[src/rtl/reg_bus_ctrl.sv]
// Bus-side controller for a peripheral register bank: decodes single-cycle core requests
// into one-hot slot strobes and returns a one-cycle ack. Optional read wait: REG_BUS_CTRL_WAIT_EN.
module reg_bus_ctrl #(
    parameter int BW       = 32,
    parameter int AW       = 4,
    parameter int NREG     = 8,
    parameter int WAIT_CYC = 2
) (
    input  logic            clk,
    input  logic            rst_n,
    input  logic [AW-1:0]   bus_addr,
    input  logic            bus_rd,
    input  logic            bus_wr,
    input  logic [BW-1:0]   bus_wdata,
    output logic [BW-1:0]   bus_rdata,
    output logic            bus_ack,
    output logic            bus_err,
    output logic            busy,
    output logic [NREG-1:0] reg_re,
    output logic [NREG-1:0] reg_we,
    output logic [BW-1:0]   reg_wdata,
    input  logic [BW-1:0]   reg_rdata_or,
    output logic [1:0]      dbg_state
);

`ifdef REG_BUS_CTRL_WAIT_EN
    localparam bit WAIT_EN = 1'b1;
`else
    localparam bit WAIT_EN = 1'b0;
`endif

    // Extra read-strobe hold cycles actually in effect; zero makes S_WAIT unreachable.
    localparam int          WAIT_N = WAIT_EN ? WAIT_CYC : 0;
    localparam int          CW     = (WAIT_N > 1) ? $clog2(WAIT_N) : 1;
    localparam logic [AW:0] NREG_W = (AW+1)'(NREG);

    typedef enum logic [1:0] {
        S_IDLE   = 2'd0,
        S_ACCESS = 2'd1,
        S_WAIT   = 2'd2,
        S_RESP   = 2'd3
    } state_t;

    // Handshake: a request is taken only on an edge where busy=0 and bus_rd|bus_wr=1;
    // its completion is the single-cycle bus_ack pulse, with bus_rdata/bus_err valid only then.
    state_t          r_state;
    state_t          w_next;
    logic [AW-1:0]   r_addr;
    logic            r_is_rd;
    logic            r_err;
    logic [BW-1:0]   r_wdata;
    logic [BW-1:0]   r_rdata;
    logic [CW-1:0]   r_wait_cnt;

    logic            w_req_any;
    logic            w_req_both;
    logic            w_addr_bad;
    logic            w_capture;
    logic            w_cnt_inc;
    logic            w_strobe_win;

    assign w_req_any  = bus_rd | bus_wr;
    assign w_req_both = bus_rd & bus_wr;
    assign w_addr_bad = {1'b0, bus_addr} >= NREG_W;

    always_comb begin
        w_next    = r_state;
        w_capture = 1'b0;
        w_cnt_inc = 1'b0;
        case (r_state)
            S_IDLE: begin
                if (w_req_both) begin
                    w_next = S_RESP;
                end else if (w_req_any) begin
                    w_next = S_ACCESS;
                end
            end
            S_ACCESS: begin
                if (r_is_rd && (WAIT_N > 0)) begin
                    w_next = S_WAIT;
                end else begin
                    w_next    = S_RESP;
                    w_capture = r_is_rd;
                end
            end
            S_WAIT: begin
                // Read data is sampled on the last cycle the strobe is held.
                if (r_wait_cnt == CW'(WAIT_N - 1)) begin
                    w_next    = S_RESP;
                    w_capture = 1'b1;
                end else begin
                    w_cnt_inc = 1'b1;
                end
            end
            S_RESP: begin
                w_next = S_IDLE;
            end
            default: begin
                w_next = S_IDLE;
            end
        endcase
    end

    always_ff @(posedge clk or negedge rst_n) begin
        if (!rst_n) begin
            r_state    <= S_IDLE;
            r_addr     <= '0;
            r_is_rd    <= 1'b0;
            r_err      <= 1'b0;
            r_wdata    <= '0;
            r_rdata    <= '0;
            r_wait_cnt <= '0;
        end else begin
            r_state <= w_next;
            if (r_state == S_IDLE && w_req_any) begin
                r_addr  <= bus_addr;
                r_is_rd <= bus_rd & ~bus_wr;
                r_err   <= w_req_both | w_addr_bad;
                if (bus_wr && !bus_rd) begin
                    r_wdata <= bus_wdata;
                end
            end
            if (w_capture) begin
                r_rdata <= reg_rdata_or;
            end
            if (r_state != S_WAIT) begin
                r_wait_cnt <= '0;
            end else if (w_cnt_inc) begin
                r_wait_cnt <= r_wait_cnt + CW'(1);
            end
        end
    end

    // Address compare against each slot index also rejects out-of-range addresses.
    assign w_strobe_win = (r_state == S_ACCESS) || (r_state == S_WAIT);

    always_comb begin
        reg_re = '0;
        reg_we = '0;
        for (int i = 0; i < NREG; i++) begin
            reg_re[i] = w_strobe_win && r_is_rd && (r_addr == AW'(i));
            reg_we[i] = (r_state == S_ACCESS) && !r_is_rd && (r_addr == AW'(i));
        end
    end

    assign bus_ack   = (r_state == S_RESP);
    assign bus_err   = bus_ack & r_err;
    assign bus_rdata = (bus_ack && r_is_rd && !r_err) ? r_rdata : '0;
    assign busy      = (r_state != S_IDLE);
    assign reg_wdata = r_wdata;
    assign dbg_state = r_state;

endmodule

[config.mk]
export PLATFORM = ihp-sg13g2
export DESIGN_NAME = reg_bus_ctrl
export DESIGN_NICKNAME = d
export VERILOG_FILES = /design/src/rtl/reg_bus_ctrl.sv
export SDC_FILE = /design/constraint.sdc
export NUM_CORES = 1
export LEC_CHECK = 0
export ABC_AREA = 1
export ABC_CLOCK_PERIOD_IN_PS = 2300
export BUFFER_PORTS_ARGS = -buffer_cell sg13g2_buf_2
export CORE_ASPECT_RATIO = 1.5
export CORE_UTILIZATION = 35
export CTS_CLUSTER_SIZE = 7
export DETAILED_ROUTE_END_ITERATION = 12
export HOLD_SLACK_MARGIN = 0.08
export SYNTH_ARGS = -nofsm -noshare
export SYNTH_HDL_FRONTEND = slang
export SYNTH_SLANG_ARGS = --single-unit
[constraint.sdc]
create_clock -name clk -period 2.3 [get_ports clk]
set_input_delay 0.46 -clock clk [delete_from_list [all_inputs] [get_ports clk]]
set_output_delay 0.46 -clock clk [all_outputs]
set_load 0.01 [all_outputs]
-- Word level (Yosys, flattened, before mapping)
Cells that the tools add are included.
- word-level logic and storage cells: 71
- register bits: 73
- bits of input ports: 72
- output and inout port bits: 85
- multiplexer cells: 11
- equality and inequality tests: 13
- $lt $le $gt $ge: 1
- bitwise logic cells: 6
- reductions and logical operators: 32
- $add $sub $neg: 1
- operators by type and width (kind ; count):
    2-to-1 mux 32 bit ; 1
    logical AND 1 bit ; 22
    == test 4 x 3 -> 1 bit, second input constant ; 4
    == test 4 x 2 -> 1 bit, second input constant ; 2
    case mux 2 bit (4 select lines) ; 1
    2-to-1 mux 2 bit ; 3
    2-to-1 mux 1 bit ; 5
    == test 2 bit, second input constant ; 2
    == test 4 x 1 -> 1 bit, second input constant ; 1
    >= comparator 4 bit, second input constant ; 1
    zero test 4 bit ; 1
    inequality test 2 bit, second input constant ; 2
    AND reduction 2 bit ; 2
    nonzero test 2 bit ; 2
    AND 1 bit ; 3
    zero test 1 bit ; 3
    inequality test 3 bit, second input constant ; 1
    == test 2 x 1 -> 1 bit, second input constant ; 1
    zero test 2 bit ; 1
    bitwise OR 1 bit ; 2
    case mux 1 bit (2 select lines) ; 1
    adder 1 bit, second input constant ; 1
    logical OR 1 bit ; 1
    NOT 1 bit ; 1

-- Longest topological paths before layout
Gate-level depths: netlist of run 1.
- depth after elaboration: 4
- mapped depth: 7
- mapped depth without buffers: 5

-- Worst setup path before layout of run 1
OpenSTA, ideal clock, no wires.
- path type: register to output
- start: register r_state[1] (netlist: dbg_state[1])
- end: output bus_rdata[0]
- arrival time: 0.742 ns
- setup slack: 1.098 ns
- required time: 1.840 ns
- cell stages (with the launch flop): 7
- path buffers: 2
- path through: dfrbpq_1 -> nand2_1 -> inv_2 -> nand3_1 -> buf_2 -> buf_4 -> nor2b_1
- cells in the longest elaborated chain, start to end: 4
- ends and longest elaborated chain (what ; line ; source):
    start, declared ; 46 ; state_t r_state;
    start signal, assigned ; 114 ; r_state <= w_next;
    == test 2 bit ; 146 ; assign bus_ack = (r_state == S_RESP);
    net bus_ack ; 16 ; output logic bus_ack,
    logical AND 1 bit (2 in a row) ; 148 ; assign bus_rdata = (bus_ack && r_is_rd && !r_err) ? r_rdata : '0;
    2-to-1 mux 32 bit ; 148 ;
    end, declared ; 15 ; output logic [BW-1:0] bus_rdata,
The timed path passes the listed nets, and every way through them passes these cells.

-- Final worst setup path of run 1
- start: register r_state[1] (netlist: dbg_state[1])
- end: output bus_rdata[4]
- cells in the longest elaborated chain, start to end: 4
- ends and longest elaborated chain (what ; line):
    == test 2 bit ; 146
    logical AND 1 bit (2 in a row) ; 148
    2-to-1 mux 32 bit ; 148
Every way passes these cells.

==> qor.yml, run 1 <==
outcome:
  run_status: "complete, but fails checks"
  violations: "fanout limit"
timing:
  hold_violations: 0
  drv_fanout: 1
  finalSetupTns_ns: 0
  post-route-period-util_pct: 83.7
  worst_pin_slew_ns: 0.348
  setup_ws_ns: 0.375
  fmax_mhz: 520
  maxSlewViolCount: 0
  layout_min_cycle_time_ns: 1.92
  hold_ws_ns: 0.285
  setup_violations: 0
  clock-skew-final_ns: 0.00201
  rsz0062_at_grt: "no"
  slew_headroom_pct: 86.1
critical_path:
  start_kind: "register"
  path_class: "register to primary output"
  endpoint_kind: "primary output"
  endpoint: "bus_rdata[4]"
  crit_fanout: 8
  r2r_start: "dbg_state[1]"
  ff2ff_path_depth: 5
  cp.required_ns: 1.84
  rr_endpoint: "r_rdata[4]"
  reg2reg_slack_ns: 1.08
  cp-startpoint: "dbg_state[1]"
  arrival_ns: 1.46
die:
  tapCellCount: 0
  std_cell_rows: 43
  die_area_um2: 28900
  ios: 157
  die_w_um: 145
  fp.dieH_um: 200
  initial_core_util_pct: 35.7
  coreArea_um2: 17700
logic_synthesis:
  synth_area_leaders: "dfrbpq_1 57%, nand2_1 9.8%, nand3_1 6.2%"
  synth_top_area_share_pct: 56.6
  ys_ff_latch: 73
  ys_types: 17
  postSynthCellCount: 390
  syn_area_um2: 6320
  synth_nets: 462
  synth-seq-area-share_pct: 56.6
  ys_warn_count: 1
  syn_avg_cell_area_um2: 16.2
  synth_largest_area_cell: "dfrbpq_1"
routing:
  drt-pass1-iter-count: 4
  viasPerCell: 5.12
  drc_errors: 0
  detail_route.wl_per_cell_um: 24.1
  vias: 3019
  drt_iter0_drc: 128
  wirelength_um: 14200
  ant_nets: 0
global_routing:
  grt_max_degree: 17
  grt_util_all_layers_pct: 6.76
  grt_overflow: 0
  antenna_found_initial: 0
  use_metal3_pct: 9.72
  grt_pass1_wl_um: 21600
  metal2_usage_pct: 18.5
  grt_busiest_layer: "Metal2"
  metal4_usage_pct: 0
  grt_pass1_vias: 3157
pwr:
  power_leakage_nw: 634
  power_density_nw_per_um2: 668
  power_mw: 5.66
  worst_ir_drop_vdd_v: 0.00742
clock_tree:
  cts_buffers: 17
  clock_tree.buffer_depth: 2
  clk_latency_ns: 0.29
  cts_hold_buf: 0
  htreeDepth: 4
  ctsResizeCount: 0
  cts_setup_buffers: 0
  tritoncts: "done"
  path_clk_slew_ns: 0.03
  cts_root_buffer: "buf_8"
  cts_sinks: 73
cells_and_area:
  diodes: 0
  drive_gt1_share_pct: 34.2
  fillers: 1071
  utilization_pct: 47.8
  fin_nets: 657
  syn_to_final_growth_pct: 34.0
  layout.area.seq_um2: 3580
  multiInputGateArea_um2: 2120
flow_run:
  maxCapViolCount: 0
place:
  post-dp-hpwl_um: 11900
  gp_congestion: 0.579
  port_buffers: 156
  place_ws_ns: 0.655
worst_hold_path:
  hold_path_class: "register to register"
[routing by layer]
metal | wire length, um | share of wire, %
Metal2 | 8210 | 58
Metal3 | 5880 | 41
Metal4 | 93 | 0.66
Metal5 | 5 | 0.035
[kinds of logic (layout without fill, tap and decap cells)]
family          Yosys count  in the layout  synth area share, %
flops                    73             73                 56.6
buf+inv                  67            267                 9.80
compound gates           41             41                 5.92
simple gates            209            209                 27.7
[Yosys cell counts]
cell	instances
buf_2	8
buf_8	10
nor2_1	23
nand3b_1	1
a21oi_1	4
buf_1	1
dfrbpq_1	73
o21ai_1	36
inv_1	41
nand3_1	43
nand2_2	23
a22oi_1	1
inv_2	3
buf_4	4
nor2b_1	33
nand2_1	85
nor2_2	1
[worst min path at each step]
stage | start | endpoint | slack, ns | cells past startpoint
floorplan | r_err | r_err | 0.27 | 2
global placement | reg_wdata[8] | reg_wdata[8] | 0.28 | 2
detailed placement | reg_wdata[9] | reg_wdata[9] | 0.28 | 2
CTS | reg_wdata[10] | reg_wdata[10] | 0.29 | 2
global route | reg_wdata[10] | reg_wdata[10] | 0.30 | 2
finish | reg_wdata[2] | reg_wdata[2] | 0.29 | 2
[through the flow]
step	instance area, um2	cells
6_report	8460	590
5_1_grt	8460	590
4_1_cts	8460	590
3_5_place_dp	7670	566
3_3_place_gp	7670	566
2_1_floorplan	6320	390
[flip-flops by register name, summed over array words and instances, names as in the netlist]
register	flops
r_rdata	32
reg_wdata	32
r_addr	4
dbg_state	2
r_err	1
r_is_rd	1
r_wait_cnt	1
[cells in the final DEF (no fill, tap or decap)]
cell      netlist  layout
nor2_2          1       1
buf_1           1      41
nand3_1        43      43
nand2_2        23      23
inv_1          41      48
dfrbpq_1       73      73
inv_2           3       3
nand2_1        85      85
buf_8          10       1
o21ai_1        36      36
nor2b_1        33      33
nor2_1         23      23
a22oi_1         1       1
buf_16          0      16
a21oi_1         4       4
nand3b_1        1       1
buf_2           8     158
[worst max-delay path, cell delays in order (launching register included)]
cell      delay [ns]
dfrbpq_1        0.24
nand2_1         0.12
inv_2           0.06
nand3_1         0.26
buf_1           0.17
buf_1           0.15
nor2b_1         0.08
buf_2           0.10
[area by class of cell]
type | instances | area share (%)
clock inverter | 7 | 0.450
multi-input combinational | 250 | 25.1
inverter | 44 | 2.90
clock buffer | 17 | 8.86
sequential | 73 | 42.3
timing repair buffer | 199 | 20.5
[power breakdown]
part	switching (mW)	internal, mW
clock	0.418	1.05
sequential	0.215	2.56
combinational	0.754	0.657
Note: power is estimated with default switching activity, not from simulation.
==> inputs of run 2 (changes only) <==
Settings changed: ABC_CLOCK_PERIOD_IN_PS 2300 to 1900.
Clock period 2.3 ns to 1.9 ns, I/O delays scaled along.
==> run 2 against run 1 <==
- the flow still finishes with violations (fanout limit)
- core utilization is 0.19 points higher
- via count decreased by 0.17%
- power increased by 21%
- clock-buffer cell count unchanged
- worst setup slack worse by 0.18 ns
- cell count rose by 0.17%
- non-clock buffer count is 1 higher
- clock power up 21%
- first-iteration DRC count is 18% lower
- critical path type unchanged
- critical endpoint unchanged
- largest cell class unchanged
- largest power group unchanged
- highest routed layer is now Metal4
==> qor.yml, run 2 (same netlist as run 1, synthesis figures left out) <==
critical_path:
  crit_fanout: 8  # unchanged
  endpoint_kind: "primary output"  # unchanged
  start_kind: "register"  # unchanged
  arrival_ns: 1.33  # was 1.46 ns
  cp.required_ns: 1.52  # was 1.84 ns
  path_class: "register to primary output"  # unchanged
routing:
  drt-pass1-iter-count: 4  # unchanged
  vias: 3014  # was 3019
  viasPerCell: 5.10  # was 5.12
  wl_metal3_um: 5810  # was 5880 um
  metal4_length_um: 76  # was 93 um
  wirelength_um: 14200  # about the same
  wl_metal2_um: 8270  # was 8210 um
  drc_errors: 0  # unchanged
  drt_iter0_drc: 105  # was 128
  detail_route.wl_per_cell_um: 23.9  # was 24.1 um
  ant_nets: 0  # unchanged
clock_tree:
  cts_sinks: 73  # unchanged
  tritoncts: "done"  # unchanged
  cts_root_buffer: "buf_8"  # unchanged
  path_clk_slew_ns: 0.03  # about the same
  clk_latency_ns: 0.30  # was 0.29 ns
  clock_tree.buffer_depth: 2  # unchanged
  cts_hold_buf: 0  # unchanged
  cts_buffers: 17  # unchanged
  htreeDepth: 4  # unchanged
cells_and_area:
  utilization_pct: 48.0  # was 47.8%
  layout_commonest_cell: "buf_2"  # unchanged
  syn_to_final_growth_pct: 34.5  # was 34.0%
  drive_gt1_share_pct: 34.9  # was 34.2%
  fin_nets: 658  # was 657
  mostFrequentLayoutCells: "158 x buf_2, 85 x nand2_1, 71 x dfrbpq_1"  # was 158 x buf_2, 85 x nand2_1, 73 x dfrbpq_1
  diodes: 0  # unchanged
  fillers: 1089  # was 1071
timing:
  hold_ws_ns: 0.244  # was 0.285 ns
  rsz0062_at_grt: "no"  # unchanged
  setup_violations: 0  # unchanged
  maxSlewViolCount: 0  # unchanged
  layout_min_cycle_time_ns: 1.71
  slew_headroom_pct: 85.4  # was 86.1%
  finalSetupTns_ns: 0  # unchanged
  fmax_mhz: 586
  hold_violations: 0  # unchanged
  post-route-period-util_pct: 89.9
  worst_pin_slew_ns: 0.367  # was 0.348 ns
  clock-skew-final_ns: 0.0106  # was 0.00201 ns
  drv_fanout: 1  # unchanged
global_routing:
  grt_max_degree: 17  # unchanged
  grt_overflow: 0  # unchanged
  antenna_found_initial: 0  # unchanged
  grt_pass1_wl_um: 21700  # was 21600 um
  grt_pass1_vias: 3235  # was 3157
  grt_util_all_layers_pct: 6.78  # was 6.76%
worst_hold_path:
  hold_path_class: "input port to register"  # was register to register
die:
  coreArea_um2: 17700  # unchanged
  initial_core_util_pct: 35.7  # unchanged
  die_w_um: 145  # unchanged
  tapCellCount: 0  # unchanged
  die_area_um2: 28900  # unchanged
  std_cell_rows: 43  # unchanged
  ios: 157  # unchanged
  fp.dieH_um: 200  # unchanged
pwr:
  power_leakage_nw: 627  # was 634 nW
  p_switching_mw: 1.67  # was 1.39 mW
  power_density_nw_per_um2: 806  # was 668 nW/um2
  power_frac_seq_pct: 49.2  # was 49.1%
  swShare_pct: 24.5  # about the same
  share_comb_of_total_power_pct: 24.8  # was 24.9%
  clockPowerShare_pct: 26.0  # was 25.9%
  worst_ir_drop_vdd_v: 0.0132  # was 0.00742 V
  cellInternalPower_mw: 5.17  # was 4.27 mW
outcome:
  violations: "fanout limit"  # unchanged
  run_status: "complete, but fails checks"  # unchanged
place:
  gp_congestion: 0.580  # was 0.579
  post-dp-hpwl_um: 11700  # was 11900 um
  port_buffers: 156  # unchanged
flow_run:
  maxCapViolCount: 0  # unchanged
==> run 2: worst paths after layout <==
| path | start | end | slack (ns) | cells past startpoint |
|---|---|---|---|---|
| max | dbg_state[1] | bus_rdata[4] | 0.19 | 8 |
| min in group asynchronous | rst_n | reg_wdata[10] | 0.34 | 1 |
| min reg2reg | reg_wdata[4] | reg_wdata[4] | 0.29 | 2 |
| max in group asynchronous | rst_n | r_rdata[5] | 1.09 | 4 |
| min | reg_rdata_or[19] | r_rdata[19] | 0.24 | 3 |
| max reg2reg | dbg_state[0] | r_rdata[11] | 0.68 | 6 |
==> run 2: layer usage <==
metal / track usage (%) / share of wire (%) / vias up
Metal1: - / - / 1672
Metal3: 9.89 / 41 / 22
Metal2: 18.4 / 58 / 1320
Metal4: 0 / 0.54 / 0
Metal5: 0 / 0 / -
==> run 2: stage by stage <==
stage,worst slack (ns),area [um2],total power [mW],instances
finish,0.192,8500,6.85,591
floorplan,0.778,6320,4.48,390
CTS,0.0661,8480,6.92,590
detailed placement,0.399,7690,5.10,566
global placement,0.458,7690,5.05,566
global route,0.0502,8500,7.21,591
==> run 2: timing repair <==
action,in CTS,in global routing
setup buffers,0,1
hold endpoints to repair,0,0
endpoints found under the setup margin,0,8
resized for setup,0,4
==> run 2: power groups by stage <==
stage	Sequential, mW	Combinational, mW	Clock (mW)
2_1_floorplan	3.37	1.10	0
3_3_place_gp	3.37	1.68	0
3_5_place_dp	3.38	1.72	0
4_1_cts	3.37	1.72	1.82
5_1_grt	3.43	1.90	1.88
6_report	3.37	1.70	1.78
==> run 2: worst max-delay path: stages (launching register included) <==
cell and delay [ns]:
dfrbpq_2 0.22, nand2_1 0.09, inv_2 0.05, nand3_1 0.14, buf_4 0.14, buf_1 0.09, buf_1 0.13, nor2b_1 0.08
buf_2 0.10
==> run 2: area by class of cell <==
class | instances | area, um2 | share of cell area [%]
clock buffers | 17 | 749 | 8.82
clock inverters | 7 | 38.1 | 0.449
inverters | 44 | 245 | 2.88
multi-input cells | 250 | 2120 | 25.0
flip-flops and latches | 73 | 3580 | 42.1
repair buffers | 200 | 1760 | 20.7
